[src/rtl/turn_sequencer_pkg.sv]
// Shared card-word layout, kind codes, states and limits
// for the turn sequencer and its card field latch.
package turn_sequencer_pkg;

    localparam int CARD_W = 30;

    localparam int GOLD_MSB   = 29;
    localparam int GOLD_LSB   = 25;
    localparam int BUY_MSB    = 24;
    localparam int BUY_LSB    = 22;
    localparam int ACTION_MSB = 21;
    localparam int ACTION_LSB = 19;
    localparam int DRAW_MSB   = 18;
    localparam int DRAW_LSB   = 16;
    localparam int VP_MSB     = 15;
    localparam int VP_LSB     = 12;
    localparam int COST_MSB   = 11;
    localparam int COST_LSB   = 8;
    localparam int NAME_MSB   = 7;
    localparam int NAME_LSB   = 0;
    localparam int KIND_MSB   = 7;
    localparam int KIND_LSB   = 6;

    localparam logic [1:0] KIND_TREASURE = 2'b00;
    localparam logic [1:0] KIND_VICTORY  = 2'b01;
    localparam logic [1:0] KIND_ACTION   = 2'b10;

    localparam logic [3:0] ACT_MAX  = 4'd15;
    localparam logic [3:0] BUY_MAX  = 4'd15;
    localparam logic [5:0] GOLD_MAX = 6'd63;

    typedef enum logic [2:0] {
        IDLE,
        WAIT,
        APPLY,
        DRAW,
        DONE,
        REJECT
    } state_e;

    typedef enum logic {
        OP_PLAY,
        OP_BUY
    } op_e;

    typedef struct packed {
        logic [4:0] gold;
        logic [2:0] buy;
        logic [2:0] action;
        logic [2:0] draw;
        logic [3:0] cost;
        logic [1:0] kind;
    } card_t;

endpackage

[src/rtl/turn_sequencer_card_field_latch.sv]
// Registers the card word on a load strobe and presents
// the fields the turn logic consumes.
module card_field_latch
    import turn_sequencer_pkg::*;
(
    input  logic              clk,
    input  logic              rst,
    input  logic              load,
    input  logic [CARD_W-1:0] ram_q,
    output card_t             card
);

    card_t card_d;
    card_t card_q;

    // vp and the low name bits carry no turn effect
    logic unused_bits;
    assign unused_bits = ^{ram_q[VP_MSB:VP_LSB], ram_q[KIND_LSB-1:NAME_LSB]};

    always_comb begin
        card_d = card_q;
        if (load) begin
            card_d.gold   = ram_q[GOLD_MSB:GOLD_LSB];
            card_d.buy    = ram_q[BUY_MSB:BUY_LSB];
            card_d.action = ram_q[ACTION_MSB:ACTION_LSB];
            card_d.draw   = ram_q[DRAW_MSB:DRAW_LSB];
            card_d.cost   = ram_q[COST_MSB:COST_LSB];
            card_d.kind   = ram_q[KIND_MSB:KIND_LSB];
        end
    end

    always_ff @(posedge clk) begin
        if (!rst) card_q <= '0;
        else      card_q <= card_d;
    end

    assign card = card_q;

endmodule

[src/rtl/turn_sequencer.sv]
// One player's turn: fetch card, apply its effect to the
// action/buy/gold counters, emit draw pulses.
module turn_sequencer
    import turn_sequencer_pkg::*;
#(
    parameter int RAM_LAT  = 1,
    parameter int CARD_AW  = 5,
    parameter int MAX_DRAW = 7
) (
    input  logic               clk,
    input  logic               rst,
    input  logic               play_req,
    input  logic               buy_req,
    input  logic               end_turn,
    input  logic [CARD_AW-1:0] play_id,
    output logic               ram_rd,
    output logic [CARD_AW-1:0] ram_addr,
    input  logic [CARD_W-1:0]  ram_q,
    output logic               busy,
    output logic               draw_pulse,
    output logic               done,
    output logic               reject,
    output logic [3:0]         actions,
    output logic [3:0]         buys,
    output logic [5:0]         gold
);

    localparam logic [1:0] LAT  = 2'(RAM_LAT);
    localparam logic [3:0] MAXD = 4'(MAX_DRAW);

    state_e             state_d, state_q;
    op_e                op_d, op_q;
    logic [1:0]         cnt_d, cnt_q;
    logic [CARD_AW-1:0] id_d, id_q;
    logic [3:0]         drw_d, drw_q;
    logic [3:0]         act_d, act_q;
    logic [3:0]         buy_d, buy_q;
    logic [5:0]         gold_d, gold_q;
    logic               load;
    card_t              card;

    card_field_latch u_latch (
        .clk   (clk),
        .rst   (rst),
        .load  (load),
        .ram_q (ram_q),
        .card  (card)
    );

    logic       is_act;
    logic [4:0] act_sum;
    logic [4:0] buy_sum;
    logic [6:0] gold_sum;
    logic [3:0] act_sat;
    logic [3:0] buy_sat;
    logic [5:0] gold_sat;
    logic [3:0] draw_n;

    assign is_act   = (card.kind == KIND_ACTION);
    assign act_sum  = {1'b0, act_q} - {4'd0, is_act} + {2'd0, card.action};
    assign buy_sum  = {1'b0, buy_q} + {2'd0, card.buy};
    assign gold_sum = {1'b0, gold_q} + {2'd0, card.gold};
    assign act_sat  = (act_sum > {1'b0, ACT_MAX}) ? ACT_MAX : act_sum[3:0];
    assign buy_sat  = (buy_sum > {1'b0, BUY_MAX}) ? BUY_MAX : buy_sum[3:0];
    assign gold_sat = (gold_sum > {1'b0, GOLD_MAX}) ? GOLD_MAX : gold_sum[5:0];
    assign draw_n   = ({1'b0, card.draw} > MAXD) ? MAXD : {1'b0, card.draw};

    always_comb begin
        state_d = state_q;
        op_d    = op_q;
        cnt_d   = cnt_q;
        id_d    = id_q;
        drw_d   = drw_q;
        act_d   = act_q;
        buy_d   = buy_q;
        gold_d  = gold_q;
        load    = 1'b0;
        unique case (state_q)
            IDLE: begin
                if (end_turn) begin
                    act_d   = 4'd1;
                    buy_d   = 4'd1;
                    gold_d  = '0;
                    state_d = DONE;
                end else if (buy_req || play_req) begin
                    op_d    = buy_req ? OP_BUY : OP_PLAY;
                    id_d    = play_id;
                    cnt_d   = '0;
                    state_d = WAIT;
                end
            end
            WAIT: begin
                if (cnt_q == LAT) begin
                    load    = 1'b1;
                    state_d = APPLY;
                end else begin
                    cnt_d = cnt_q + 2'd1;
                end
            end
            APPLY: begin
                if (op_q == OP_BUY) begin
                    if (buy_q == '0 || gold_q < {2'd0, card.cost}) begin
                        state_d = REJECT;
                    end else begin
                        buy_d   = buy_q - 4'd1;
                        gold_d  = gold_q - {2'd0, card.cost};
                        state_d = DONE;
                    end
                end else if (!(card.kind == KIND_TREASURE || is_act)) begin
                    state_d = REJECT;
                end else if (is_act && act_q == '0) begin
                    state_d = REJECT;
                end else begin
                    act_d   = act_sat;
                    buy_d   = buy_sat;
                    gold_d  = gold_sat;
                    drw_d   = draw_n;
                    state_d = (draw_n != '0) ? DRAW : DONE;
                end
            end
            DRAW: begin
                if (drw_q == 4'd1) state_d = DONE;
                else               drw_d   = drw_q - 4'd1;
            end
            DONE:    state_d = IDLE;
            REJECT:  state_d = IDLE;
            default: state_d = IDLE;
        endcase
    end

    always_ff @(posedge clk) begin
        if (!rst) begin
            state_q <= IDLE;
            op_q    <= OP_PLAY;
            cnt_q   <= '0;
            id_q    <= '0;
            drw_q   <= '0;
            act_q   <= 4'd1;
            buy_q   <= 4'd1;
            gold_q  <= '0;
        end else begin
            state_q <= state_d;
            op_q    <= op_d;
            cnt_q   <= cnt_d;
            id_q    <= id_d;
            drw_q   <= drw_d;
            act_q   <= act_d;
            buy_q   <= buy_d;
            gold_q  <= gold_d;
        end
    end

    assign ram_rd     = (state_q == WAIT) && (cnt_q == '0);
    assign ram_addr   = ram_rd ? id_q : '0;
    assign busy       = (state_q == WAIT) || (state_q == APPLY)
                     || (state_q == DRAW);
    assign draw_pulse = (state_q == DRAW);
    assign done       = (state_q == DONE);
    assign reject     = (state_q == REJECT);
    assign actions    = act_q;
    assign buys       = buy_q;
    assign gold       = gold_q;

endmodule

[config.mk]
export PLATFORM = asap7
export DESIGN_NAME = turn_sequencer
export DESIGN_NICKNAME = d
export VERILOG_FILES = /design/src/rtl/turn_sequencer_pkg.sv /design/src/rtl/turn_sequencer_card_field_latch.sv /design/src/rtl/turn_sequencer.sv
export SDC_FILE = /design/constraint.sdc
export NUM_CORES = 1
export LEC_CHECK = 0
export ABC_AREA = 0
export BUFFER_PORTS_ARGS = -buffer_cell BUFx2_ASAP7_75t_R
export CAP_MARGIN = 20
export CORE_UTILIZATION = 61
export CORNER = BC
export CTS_BUF_LIST = BUFx16f_ASAP7_75t_R
export CTS_CLUSTER_DIAMETER = 25
export CTS_CLUSTER_SIZE = 20
export DETAILED_ROUTE_END_ITERATION = 16
export PLACE_DENSITY = 0.87
export SLEW_MARGIN = 40
export SYNTH_ARGS = -nofsm -noshare
export SYNTH_HDL_FRONTEND = slang
export SYNTH_SLANG_ARGS = --single-unit
export TNS_END_PERCENT = 1
[constraint.sdc]
# times in ps, capacitances in fF
create_clock -name clk -period 470 [get_ports clk]
set_input_delay 47 -clock clk [delete_from_list [all_inputs] [get_ports clk]]
set_output_delay 47 -clock clk [all_outputs]
set_load 5 [all_outputs]
==> results by group, run 1 <==
Run status
  – Status: finished clean

STA
  – Max Transition Viols Final: 0
  – Worst slew margin: 0.578
  – Post-layout min period: 254 ps
  – RSZ-0062 raised after global routing: no
  – Skew final: 2.59 ps
  – Final Setup Violations: 0
  – Tcrit/Tclk final: 0.540
  – Fmax: 3940 MHz
  – Worst-Margin Slew: 135 ps
  – Setup_tns: 0 ps
  – Final hold viol count: 0

Setup path
  – Crit Path Class: flop to flop
  – Type of element capturing the critical path: flop
  – Worst reg-to-reg setup slack: 216 ps
  – Setup crit start kind: flop
  – Critical Path AT: 281 ps
  – Worst Path Required: 497 ps
  – Setup crit end: gold[3]
  – Reg2reg path depth: 10
  – Reg-to-Reg End: gold[3]
  – Setup crit start: gold[0]
  – Max Fanout on Critical Path: 5
  – Launching point of the worst reg2reg path: gold[0]

Pwr
  – Static Leak: 34.9 nW
  – Power per standard cell area: 15,400 nW/um^2
  – Worst VDD drop: 4.59 mV

Clock tree
  – CTS Hold Bufs: 0
  – Total clock sinks: 49
  – Setup bufs post-CTS: 0
  – Cts bufs inserted: 5
  – Reg clk slew, reported paths: 10 ps
  – CTS tree: done
  – Root Buffer: BUFx16f
  – Worst skew pair latency: 33 ps
  – Post_cts resized: 0
  – CTS max path bufs: 2
  – Htree depth: 2

Synth
  – Ys async rst share: 0
  – Most instantiated library cell after synthesis: DFFHQNx1
  – Area contributors post-synth: DFFHQNx1 32%, OA211x2 10%, NAND2x1 8.0%
  – Synthesized area: 45.0 sq um
  – Top FF cell, synth: DFFHQNx1
  – Mapped Avg Cell Area: 0.125 sq um
  – Syn Inst Count: 360
  – Register bit total from synthesis: 49
  – Post-synth top area cell: DFFHQNx1
  – Share of the synthesized area in the top cell type: 0.317
  – Synthesized net count: 406
  – Synth unique cells: 39
  – Top post-synthesis cells by count: 49 x DFFHQNx1, 41 x NAND2x1, 39 x INVx1, 39 x OA211x2, 20 x AND2x2
  – Sequential share of the synthesized area: 0.317
  – Synthesis warning total: 1

Placement
  – Hpwl dp: 594 um
  – Gpl congestion: 0.548
  – Port Buffers: 53

GRT
  – Largest net degree at the start of global routing: 52
  – Vias in the first global route: 3,119
  – Global-route wire length before repair: 1360 um
  – GRT Overall Usage: 0.0914
  – Grt total ovfl: 0

Detailed routing
  – Per-cell routed wire length: 1.79 um
  – DRT iter0 DRCs: 91
  – Via count: 3,322
  – Post-route ant nets: 0
  – DRC Markers: 0
  – Vias per Instance: 7.17
  – Total wire length: 827 um
  – DRT Pass-1 Iters: 4

Floorplanning
  – Die Y: 10.6 um
  – Initial Utilization: 0.631
  – Die width: 10.6 um
  – Core Footprint: 71.4 sq um
  – Die footprint: 112 sq um
  – Ports: 64
  – Core Rows: 31

Worst hold path
  – HP Class: primary input to flop

Layout
  – Layout Nets: 446
  – Number of antenna diodes: 0
  – Area grow syn2layout: 13.5%
  – Final core utilization: 0.716
  – Fraction of layout cells with a size suffix above 1: 0.434

Run
  – Max-Cap Viols: 0
==> where the power goes <==
| part | leakage [nW] | internal, mW | switching [mW] |
|---|---|---|---|
| Combinational | 25.0 | 0.174 | 0.180 |
| Clock | 1.99 | 0.117 | 0.0625 |
| Sequential | 7.96 | 0.209 | 0.0436 |
==> cell type report <==
type / count / area, sq um
inverter: 41 / 1.85
tap: 62 / 1.81
clock buffer: 6 / 1.92
multi-input combinational: 250 / 27.3
sequential: 49 / 14.3
timing repair buffer: 53 / 3.86
clock inverter: 2 / 0.0875
fill: 357 / 20.3
==> per-layer routing <==
layer | vias up | wire [um] | track usage
M7 | - | 0 | 0
M6 | 0 | 0 | 0
M5 | 0 | 24 | 0.0234
M4 | 31 | 106 | 0.0377
M3 | 238 | 388 | 0.181
M2 | 1747 | 308 | 0.203
M1 | 1306 | - | -
==> registers in the layout (all words and copies together) (netlist names) <==
| name | flops |
|---|---|
| u_latch.card | 20 |
| gold | 6 |
| id_q | 5 |
| actions | 4 |
| buys | 4 |
| drw_q | 4 |
| state_q | 3 |
| cnt_q | 2 |
| op_q | 1 |
==> cell usage in the layout, fill, tap and decap left out, types with 9 or more instances in the layout <==
cell type	count
AND2x2	20
AND3x1	14
AND4x1	9
AO21x1	17
BUFx2	53
DFFHQNx1	49
INVx1	41
NAND2x1	41
NOR2x1	11
OA211x2	39
OA21x2	16
OR3x1	11
XNOR2x2	10
==> critical path, stage by stage, from the launching register on <==
cell and delay (ps):
DFFHQNx1 47, INVx1 18, NOR2x1 14, FAx1 23
INVx1 15, FAx1 21, XNOR2x2 27, XNOR2x2 24
OA21x2 16, OA211x2 26, OA21x2 17
==> cells by family after synthesis <==
family / after synthesis / share of synthesized area
AO/OA/AOI/OAI: 99 / 0.254
XOR/XNOR: 16 / 0.0573
adder cells (fa/ha/maj): 13 / 0.0476
buffers and inverters: 61 / 0.0774
flip-flops: 49 / 0.317
AND/OR/NAND/NOR: 122 / 0.247
==> through the flow <==
stage | instance area, sq um | hold WS, ps | worst slack [ps] | power, mW | cells
global placement | 49.1 | 47.6 | 195 | 0.603 | 455
detailed placement | 49.1 | 49.4 | 216 | 0.605 | 455
finish | 51.1 | 34.4 | 216 | 0.785 | 463
global route | 51.1 | 33.5 | 209 | 0.805 | 463
CTS | 51.1 | 34.7 | 216 | 0.784 | 463
floorplan | 45.0 | 46.6 | 210 | 0.567 | 360
==> how the worst min path moves through the flow <==
| stage | startpoint | end | depth (start not counted) |
|---|---|---|---|
| 2_1_floorplan | cnt_q[1] | cnt_q[1] | 2 |
| 3_3_place_gp | cnt_q[1] | cnt_q[1] | 2 |
| 3_5_place_dp | cnt_q[1] | cnt_q[1] | 2 |
| 4_1_cts | ram_q[27] | u_latch.card[17] | 2 |
| 5_1_grt | ram_q[20] | u_latch.card[10] | 2 |
| 6_report | ram_q[18] | u_latch.card[8] | 2 |
(Power assumes the default switching activity.)
==> run 2: changes to the inputs <==
--- a/config.mk
+++ b/config.mk
@@ -5,16 +5,16 @@
 export SDC_FILE = /design/constraint.sdc
 export NUM_CORES = 1
 export LEC_CHECK = 0
-export ABC_AREA = 0
+export ABC_AREA = 1
 export BUFFER_PORTS_ARGS = -buffer_cell BUFx2_ASAP7_75t_R
 export CAP_MARGIN = 20
-export CORE_UTILIZATION = 61
+export CORE_UTILIZATION = 52
 export CORNER = BC
 export CTS_BUF_LIST = BUFx16f_ASAP7_75t_R
 export CTS_CLUSTER_DIAMETER = 25
 export CTS_CLUSTER_SIZE = 20
 export DETAILED_ROUTE_END_ITERATION = 16
-export PLACE_DENSITY = 0.87
+export PLACE_DENSITY = 0.79
 export SLEW_MARGIN = 40
 export SYNTH_ARGS = -nofsm -noshare
 export SYNTH_HDL_FRONTEND = slang
==> constraint.sdc (replaced) <==
# times in ps, capacitances in fF
create_clock -name clk -period 230 [get_ports clk]
set_input_delay 23 -clock clk [delete_from_list [all_inputs] [get_ports clk]]
set_output_delay 23 -clock clk [all_outputs]
set_load 5 [all_outputs]
==> results by group, run 2 <==
Synth
  – Simple-Gate Fraction of Synth Area: 0.274 (was 0.247)
  – Area contributors post-synth: DFFHQNx1 28%, NAND2x1 8.5%, NOR2x1 7.3% (was DFFHQNx1 32%, OA211x2 10%, NAND2x1 8.0%)
  – Synth unique cells: 34 (was 39)
  – Ys async rst share: 0 (unchanged)
  – Syn Inst Count: 426 (was 360)
  – Mapped Avg Cell Area: 0.118 sq um (was 0.125 sq um)
  – Largest family of logic cells by synthesized area: simple AND/OR/NAND/NOR gates (was compound AO/OA/AOI/OAI gates)
  – Xor/xnor share of the synthesized area: 0.0670 (was 0.0573)
  – Synthesized net count: 472 (was 406)
  – Top post-synthesis cells by count: 61 x INVx1, 49 x DFFHQNx1, 49 x NAND2x1 (was 49 x DFFHQNx1, 41 x NAND2x1, 39 x INVx1, 39 x OA211x2, 20 x AND2x2)
  – Synthesis warning total: 1 (unchanged)
  – Synthesized area: 50.2 sq um (was 45.0 sq um)
  – Top FF cell, synth: DFFHQNx1 (unchanged)
  – Compound-Gate Fraction of Synth Area: 0.257 (was 0.254)
  – Adder-cell share of the synthesized area: 0.0244 (was 0.0476)
  – Sequential share of the synthesized area: 0.284 (was 0.317)
  – Register bit total from synthesis: 49 (unchanged)
  – Most instantiated library cell after synthesis: INVx1 (was DFFHQNx1)
  – Share of the synthesized area in the top cell type: 0.284 (was 0.317)
  – Post-synth top area cell: DFFHQNx1 (unchanged)

Detailed routing
  – Total wire length: 935 um (was 827 um)
  – Per-cell routed wire length: 1.68 um (was 1.79 um)
  – Vias per Instance: 6.58 (was 7.17)
  – DRT Pass-1 Iters: 4 (unchanged)
  – Post-route ant nets: 0 (unchanged)
  – DRT iter0 DRCs: 42 (was 91)
  – DRC Markers: 0 (unchanged)
  – Via count: 3,659 (was 3,322)

STA
  – Post-layout min period: 222 ps
  – RSZ-0062 raised after global routing: no (unchanged)
  – Fmax: 4500 MHz
  – Tcrit/Tclk final: 0.966
  – Final hold viol count: 0 (unchanged)
  – Worst-Margin Slew: 74.6 ps (was 135 ps)
  – Final Setup Violations: 0 (unchanged)
  – Max Transition Viols Final: 0 (unchanged)
  – Setup_tns: 0 ps (unchanged)
  – Skew final: 3.07 ps (was 2.59 ps)
  – Worst slew margin: 0.767 (was 0.578)

Clock tree
  – Cts bufs inserted: 5 (unchanged)
  – Htree depth: 2 (unchanged)
  – CTS max path bufs: 2 (unchanged)
  – Worst skew pair latency: 33 ps (about the same)
  – CTS Hold Bufs: 0 (unchanged)
  – Root Buffer: BUFx16f (unchanged)
  – CTS tree: done (unchanged)
  – Reg clk slew, reported paths: 9 ps (was 10 ps)
  – Total clock sinks: 49 (unchanged)

Layout
  – Max reg flops: 20 (unchanged)
  – Number of antenna diodes: 0 (unchanged)
  – Layout Nets: 530 (was 446)
  – Area grow syn2layout: 15.8% (was 13.5%)
  – Most common cell after layout, fill and taps aside: INVx1 (was BUFx2)
  – Most frequent cells in the layout: 60 x INVx1, 53 x BUFx2, 49 x NAND2x1, 49 x DFFHQNx1, 41 x NOR2x1 (was 53 x BUFx2, 49 x DFFHQNx1, 41 x INVx1, 41 x NAND2x1, 39 x OA211x2)
  – Fraction of layout cells with a size suffix above 1: 0.347 (was 0.434)
  – Fillcell total: 489 (was 357)

Pwr
  – Clk pwr share: 0.195 (was 0.229)
  – Static Leak: 39.8 nW (was 34.9 nW)
  – Sw Ratio: 0.402 (was 0.364)
  – Psw: 0.758 mW (was 0.286 mW)
  – Combinational fraction of design power: 0.533 (was 0.450)
  – Power per standard cell area: 32,500 nW/um^2 (was 15,400 nW/um^2)
  – Cell Int Power: 1.13 mW (was 0.499 mW)
  – Sequential fraction of design power: 0.272 (was 0.321)
  – Final Total Pwr: 1.89 mW (was 0.785 mW)
  – Worst VDD drop: 9.69 mV (was 4.59 mV)

Run
  – Max-Cap Viols: 0 (unchanged)

Floorplanning
  – Die Y: 11.8 um (was 10.6 um)
  – Die footprint: 140 sq um (was 112 sq um)
  – Initial Utilization: 0.529 (was 0.631)
  – Core Rows: 36 (was 31)
  – Ports: 64 (unchanged)
  – Die width: 11.8 um (was 10.6 um)
  – Core Footprint: 95.0 sq um (was 71.4 sq um)

GRT
  – Grt total ovfl: 0 (unchanged)
  – Vias in the first global route: 3,562 (was 3,119)
  – Largest net degree at the start of global routing: 30 (was 52)
  – Global-route wire length before repair: 1540 um (was 1360 um)
  – GRT Overall Usage: 0.0846 (was 0.0914)

Setup path
  – Critical Path AT: 199 ps (was 281 ps)
  – Max Fanout on Critical Path: 13 (was 5)
  – Setup crit start kind: flop (unchanged)
  – Type of element capturing the critical path: primary output (was flop)
  – Worst Path Required: 207 ps (was 497 ps)
  – Reg2reg path depth: 10 (unchanged)
  – Crit Path Class: flop to primary output (was flop to flop)

Worst hold path
  – Hold Path Depth: 2 (unchanged)
  – HP Class: primary input to flop (unchanged)

Placement
  – Hpwl dp: 742 um (was 594 um)
  – Port Buffers: 53 (unchanged)
  – Gpl congestion: 0.565 (was 0.548)

Run status
  – Status: finished clean (unchanged)
[run 2: critical path, cell delays in order, from the launching register on]
cell      delay, ps
DFFHQNx1         48
INVx1            15
OR3x1            28
BUFx6f           20
NOR2x2           14
AND3x1           21
BUFx2            20
[run 2: power groups by stage]
stage	Combinational (mW)	Sequential [mW]	Clock (mW)
finish	1.01	0.514	0.367
global route	1.05	0.518	0.377
CTS	0.991	0.515	0.368
detailed placement	0.983	0.524	0
global placement	0.971	0.522	0
floorplan	0.862	0.523	0
[run 2: path summary, 6_finish.rpt]
check	slack, ps	from	endpoint
worst max-delay path	8	state_q[2]	ram_addr[2]
worst min-delay path	10	rst	actions[0]
worst max register to register	12	gold[0]	gold[3]
worst min register to register	46	drw_q[0]	drw_q[0]
[run 2: layout make-up]
type	count	area, sq um	area share
Clock buffer	6	1.92	0.0331
Clock inverter	1	0.0583	0.00100
Inverter	67	3.06	0.0526
Multi-Input combinational cell	293	31.3	0.538
Sequential cell	49	14.3	0.246
Tap cell	72	2.10	0.0361
Timing Repair Buffer	68	5.41	0.0930
[run 2: repair_timing]
action	in CTS	in global routing
setup buffers	0	1
resized for setup	1	2
pin swaps	0	1
endpoints found under the setup margin	5	8
[run 2: cell families (layout without fill, tap and decap cells)]
| kind of cell | after synthesis | in the layout |
|---|---|---|
| and+or+nand+nor | 150 | 150 |
| AOI/OAI and AO/OA | 116 | 116 |
| buffers and inverters | 84 | 142 |
| DFF | 49 | 49 |
| xor gates and xnor gates | 21 | 21 |
| adders and majority gates | 6 | 6 |
[run 2: per-stage QoR]
stage                      util  std cells  worst slack, ps  hold WS (ps)  cell area, sq um
after floorplan               -        426             3.38          38.6              50.3
after global placement    0.589        548             11.4          44.0              55.9
after detailed placement  0.589        548             7.45          43.5              55.9
after CTS                 0.610        555             3.62          9.16              58.0
after global routing      0.612        556             1.08          9.57              58.2
final                     0.612        556             7.80          9.70              58.2
[run 2: layer usage]
layer | wire (um) | global-route usage | vias to the layer above
M6 | 0 | 0 | 0
M5 | 32 | 0.0232 | 0
M3 | 473 | 0.179 | 177
M7 | 0 | 0 | -
M4 | 82 | 0.0241 | 35
M2 | 346 | 0.184 | 1962
M1 | - | - | 1485
==> run 3: changes to the inputs <==
--- a/config.mk
+++ b/config.mk
@@ -8,13 +8,13 @@
 export ABC_AREA = 1
 export BUFFER_PORTS_ARGS = -buffer_cell BUFx2_ASAP7_75t_R
 export CAP_MARGIN = 20
-export CORE_UTILIZATION = 52
+export CORE_UTILIZATION = 62
 export CORNER = BC
 export CTS_BUF_LIST = BUFx16f_ASAP7_75t_R
-export CTS_CLUSTER_DIAMETER = 25
 export CTS_CLUSTER_SIZE = 20
 export DETAILED_ROUTE_END_ITERATION = 16
-export PLACE_DENSITY = 0.79
+export HOLD_SLACK_MARGIN = 12.0
+export PLACE_DENSITY = 0.88
 export SLEW_MARGIN = 40
 export SYNTH_ARGS = -nofsm -noshare
 export SYNTH_HDL_FRONTEND = slang
==> constraint.sdc (replaced) <==
# times in ps, capacitances in fF
create_clock -name clk -period 260 [get_ports clk]
set_input_delay 26 -clock clk [delete_from_list [all_inputs] [get_ports clk]]
set_output_delay 26 -clock clk [all_outputs]
set_load 5 [all_outputs]
==> results by group, run 3 (synthesis gave the netlist of run 2 again) <==
GRT
  – M2 usage: 0.194 (was 0.184)
  – Global-route wire length before repair: 1510 um (was 1540 um)
  – Largest net degree at the start of global routing: 26 (was 30)
  – Grt total ovfl: 0 (unchanged)
  – Vias in the first global route: 3,559 (was 3,562)
  – M4 usage: 0.0271 (was 0.0241)
  – M3 Resource Use GR: 0.207 (was 0.179)
  – Top Usage Layer GRT: M3 (was M2)
  – GRT Overall Usage: 0.0939 (was 0.0846)

Floorplanning
  – Die width: 11.0 um (was 11.8 um)
  – Core Rows: 33 (was 36)
  – Die footprint: 121 sq um (was 140 sq um)
  – Ports: 64 (unchanged)
  – Die Y: 11.0 um (was 11.8 um)
  – Initial Utilization: 0.629 (was 0.529)
  – Core Footprint: 79.9 sq um (was 95.0 sq um)

Layout
  – Layout Nets: 524 (was 530)
  – Area grow syn2layout: 13.2% (was 15.8%)
  – Max reg flops: 20 (unchanged)
  – Most frequent cells in the layout: 61 x INVx1, 53 x BUFx2, 49 x NAND2x1, 49 x DFFHQNx1, 42 x NOR2x1 (was 60 x INVx1, 53 x BUFx2, 49 x NAND2x1, 49 x DFFHQNx1, 41 x NOR2x1)
  – Number of antenna diodes: 0 (unchanged)
  – Fraction of layout cells with a size suffix above 1: 0.333 (was 0.347)
  – Most common cell after layout, fill and taps aside: INVx1 (unchanged)
  – Fillcell total: 410 (was 489)

STA
  – Fmax: 4130 MHz
  – Setup_tns: 0 ps (unchanged)
  – PnR worst setup slack: 18.2 ps (was 7.80 ps)
  – Final hold viol count: 0 (unchanged)
  – Max Transition Viols Final: 0 (unchanged)
  – Final Setup Violations: 0 (unchanged)
  – Post-layout min period: 242 ps
  – Skew final: 2.84 ps (was 3.07 ps)
  – Tcrit/Tclk final: 0.930
  – Worst-Margin Slew: 77.5 ps (was 74.6 ps)
  – RSZ-0062 raised after global routing: no (unchanged)
  – Worst slew margin: 0.758 (was 0.767)

Clock tree
  – CTS Hold Bufs: 0 (unchanged)
  – Setup bufs post-CTS: 0 (unchanged)
  – Total clock sinks: 49 (unchanged)
  – Post_cts resized: 0 (was 1)
  – CTS max path bufs: 2 (unchanged)
  – CTS tree: done (unchanged)
  – Htree depth: 2 (unchanged)
  – Root Buffer: BUFx16f (unchanged)
  – Cts bufs inserted: 5 (unchanged)
  – Reg clk slew, reported paths: 11 ps (was 9 ps)
  – Worst skew pair latency: 33 ps (about the same)

Setup path
  – Setup crit end: gold[5] (was ram_addr[2])
  – Type of element capturing the critical path: flop (was primary output)
  – Critical Path AT: 263 ps (was 199 ps)
  – CP bufs+invs: 3 (unchanged)
  – Setup crit start kind: flop (unchanged)
  – Crit-path slowest cell: DFFHQNx1 (unchanged)
  – CP delay by family, top: buffers and inverters (was simple AND/OR/NAND/NOR gates)
  – Reg2reg path depth: 10 (unchanged)
  – Cell breakdown of the critical path: INVx1 -> NOR2x1 -> FAx1 -> INVx1 -> OAI21x1 -> AOI21x1 -> NOR2x2 -> INVx2 -> NAND2x1 -> AOI21x1 (was INVx1 -> OR3x1 -> BUFx6f -> NOR2x2 -> AND3x1 -> BUFx2)
  – Worst Path Required: 281 ps (was 207 ps)
  – Launching point of the worst reg2reg path: gold[0] (unchanged)
  – Max Fanout on Critical Path: 13 (unchanged)
  – Reg-to-Reg End: gold[5] (was gold[3])
  – Worst path depth: 10 (was 6)
  – CP max stage delay: 47 ps (was 48 ps)
  – Setup crit start: gold[0] (was state_q[2])
  – Crit Path Class: flop to flop (was flop to primary output)
  – Worst reg-to-reg setup slack: 18 ps (was 12 ps)

Detailed routing
  – Per-cell routed wire length: 1.66 um (was 1.68 um)
  – Total wire length: 902 um (was 935 um)
  – DRT Pass-1 Iters: 4 (unchanged)
  – Post-route ant nets: 0 (unchanged)
  – DRT iter0 DRCs: 69 (was 42)
  – Via count: 3,567 (was 3,659)
  – Vias per Instance: 6.57 (was 6.58)
  – DRC Markers: 0 (unchanged)

Pwr
  – Worst VDD drop: 8.64 mV (was 9.69 mV)
  – Power per standard cell area: 28,000 nW/um^2 (was 32,500 nW/um^2)
  – Static Leak: 38.5 nW (was 39.8 nW)

Placement
  – Port Buffers: 53 (unchanged)
  – Hpwl dp: 712 um (was 742 um)
  – Gpl congestion: 0.559 (was 0.565)
  – Pre-CTS WS: 15.6 ps (was 7.45 ps)

Run status
  – Status: finished clean (unchanged)

Run
  – Max-Cap Viols: 0 (unchanged)

Worst hold path
  – HP Class: primary input to flop (unchanged)
## run 3: changes by cell type in the layout (fill, tap and decap cells not counted)
cell,previous run,this run
BUFx3,11,8
NOR2x2,2,1
NOR2x1,41,42
INVx2,7,6
INVx1,60,61
BUFx6f,4,1
BUFx16f,6,5
## run 3: through the flow
stage               hold WS, ps  instances   util  total power [mW]  cell area [sq um]
floorplan                  41.6        426      -              1.23               50.2
global placement           45.1        537  0.691              1.30               55.2
detailed placement         45.8        537  0.691              1.32               55.2
CTS                        18.5        543  0.712              1.60               56.9
global route               18.4        543  0.712              1.64               56.9
finish                     18.6        543  0.712              1.59               56.9
## run 3: layout make-up
type                       instances  area, sq um  area share
inverter                          67         3.05      0.0536
clock buffer                       5         1.60      0.0282
multi-input combinational        293         31.3       0.549
sequential                        49         14.3       0.251
tap                               66         1.92      0.0338
timing repair buffer              62         4.71      0.0828
clock inverter                     1       0.0583     0.00103
## run 3: power breakdown
part / total [mW] / internal [mW] / switching (mW) / leakage [nW]
Clock: 0.283 / 0.176 / 0.107 / 1.66
Sequential: 0.465 / 0.395 / 0.0704 / 7.96
Combinational: 0.846 / 0.368 / 0.478 / 28.9
Total: 1.59 / 0.939 / 0.655 / 38.5
## run 3: worst min-delay path, cell delays in order
cell and delay (ps):
BUFx2 10, OA21x2 15, OA21x2 11
## run 3: per-layer routing
layer,routed length [um],part of all wire,up-vias
M5,25,0.028,0
M4,85,0.094,30
M3,463,0.51,193
M6,0,0,0
M7,0,0,-
M2,327,0.36,1872
M1,-,-,1472
## run 3: worst min-delay path by stage
stage,endpoint,slack (ps),from,cells past startpoint
2_1_floorplan,id_q[0],42,play_id[0],2
3_5_place_dp,drw_q[0],46,drw_q[0],1
5_1_grt,id_q[2],18,play_id[2],3
6_report,id_q[3],19,play_id[3],3
4_1_cts,id_q[1],18,play_id[1],3
3_3_place_gp,drw_q[0],45,drw_q[0],1
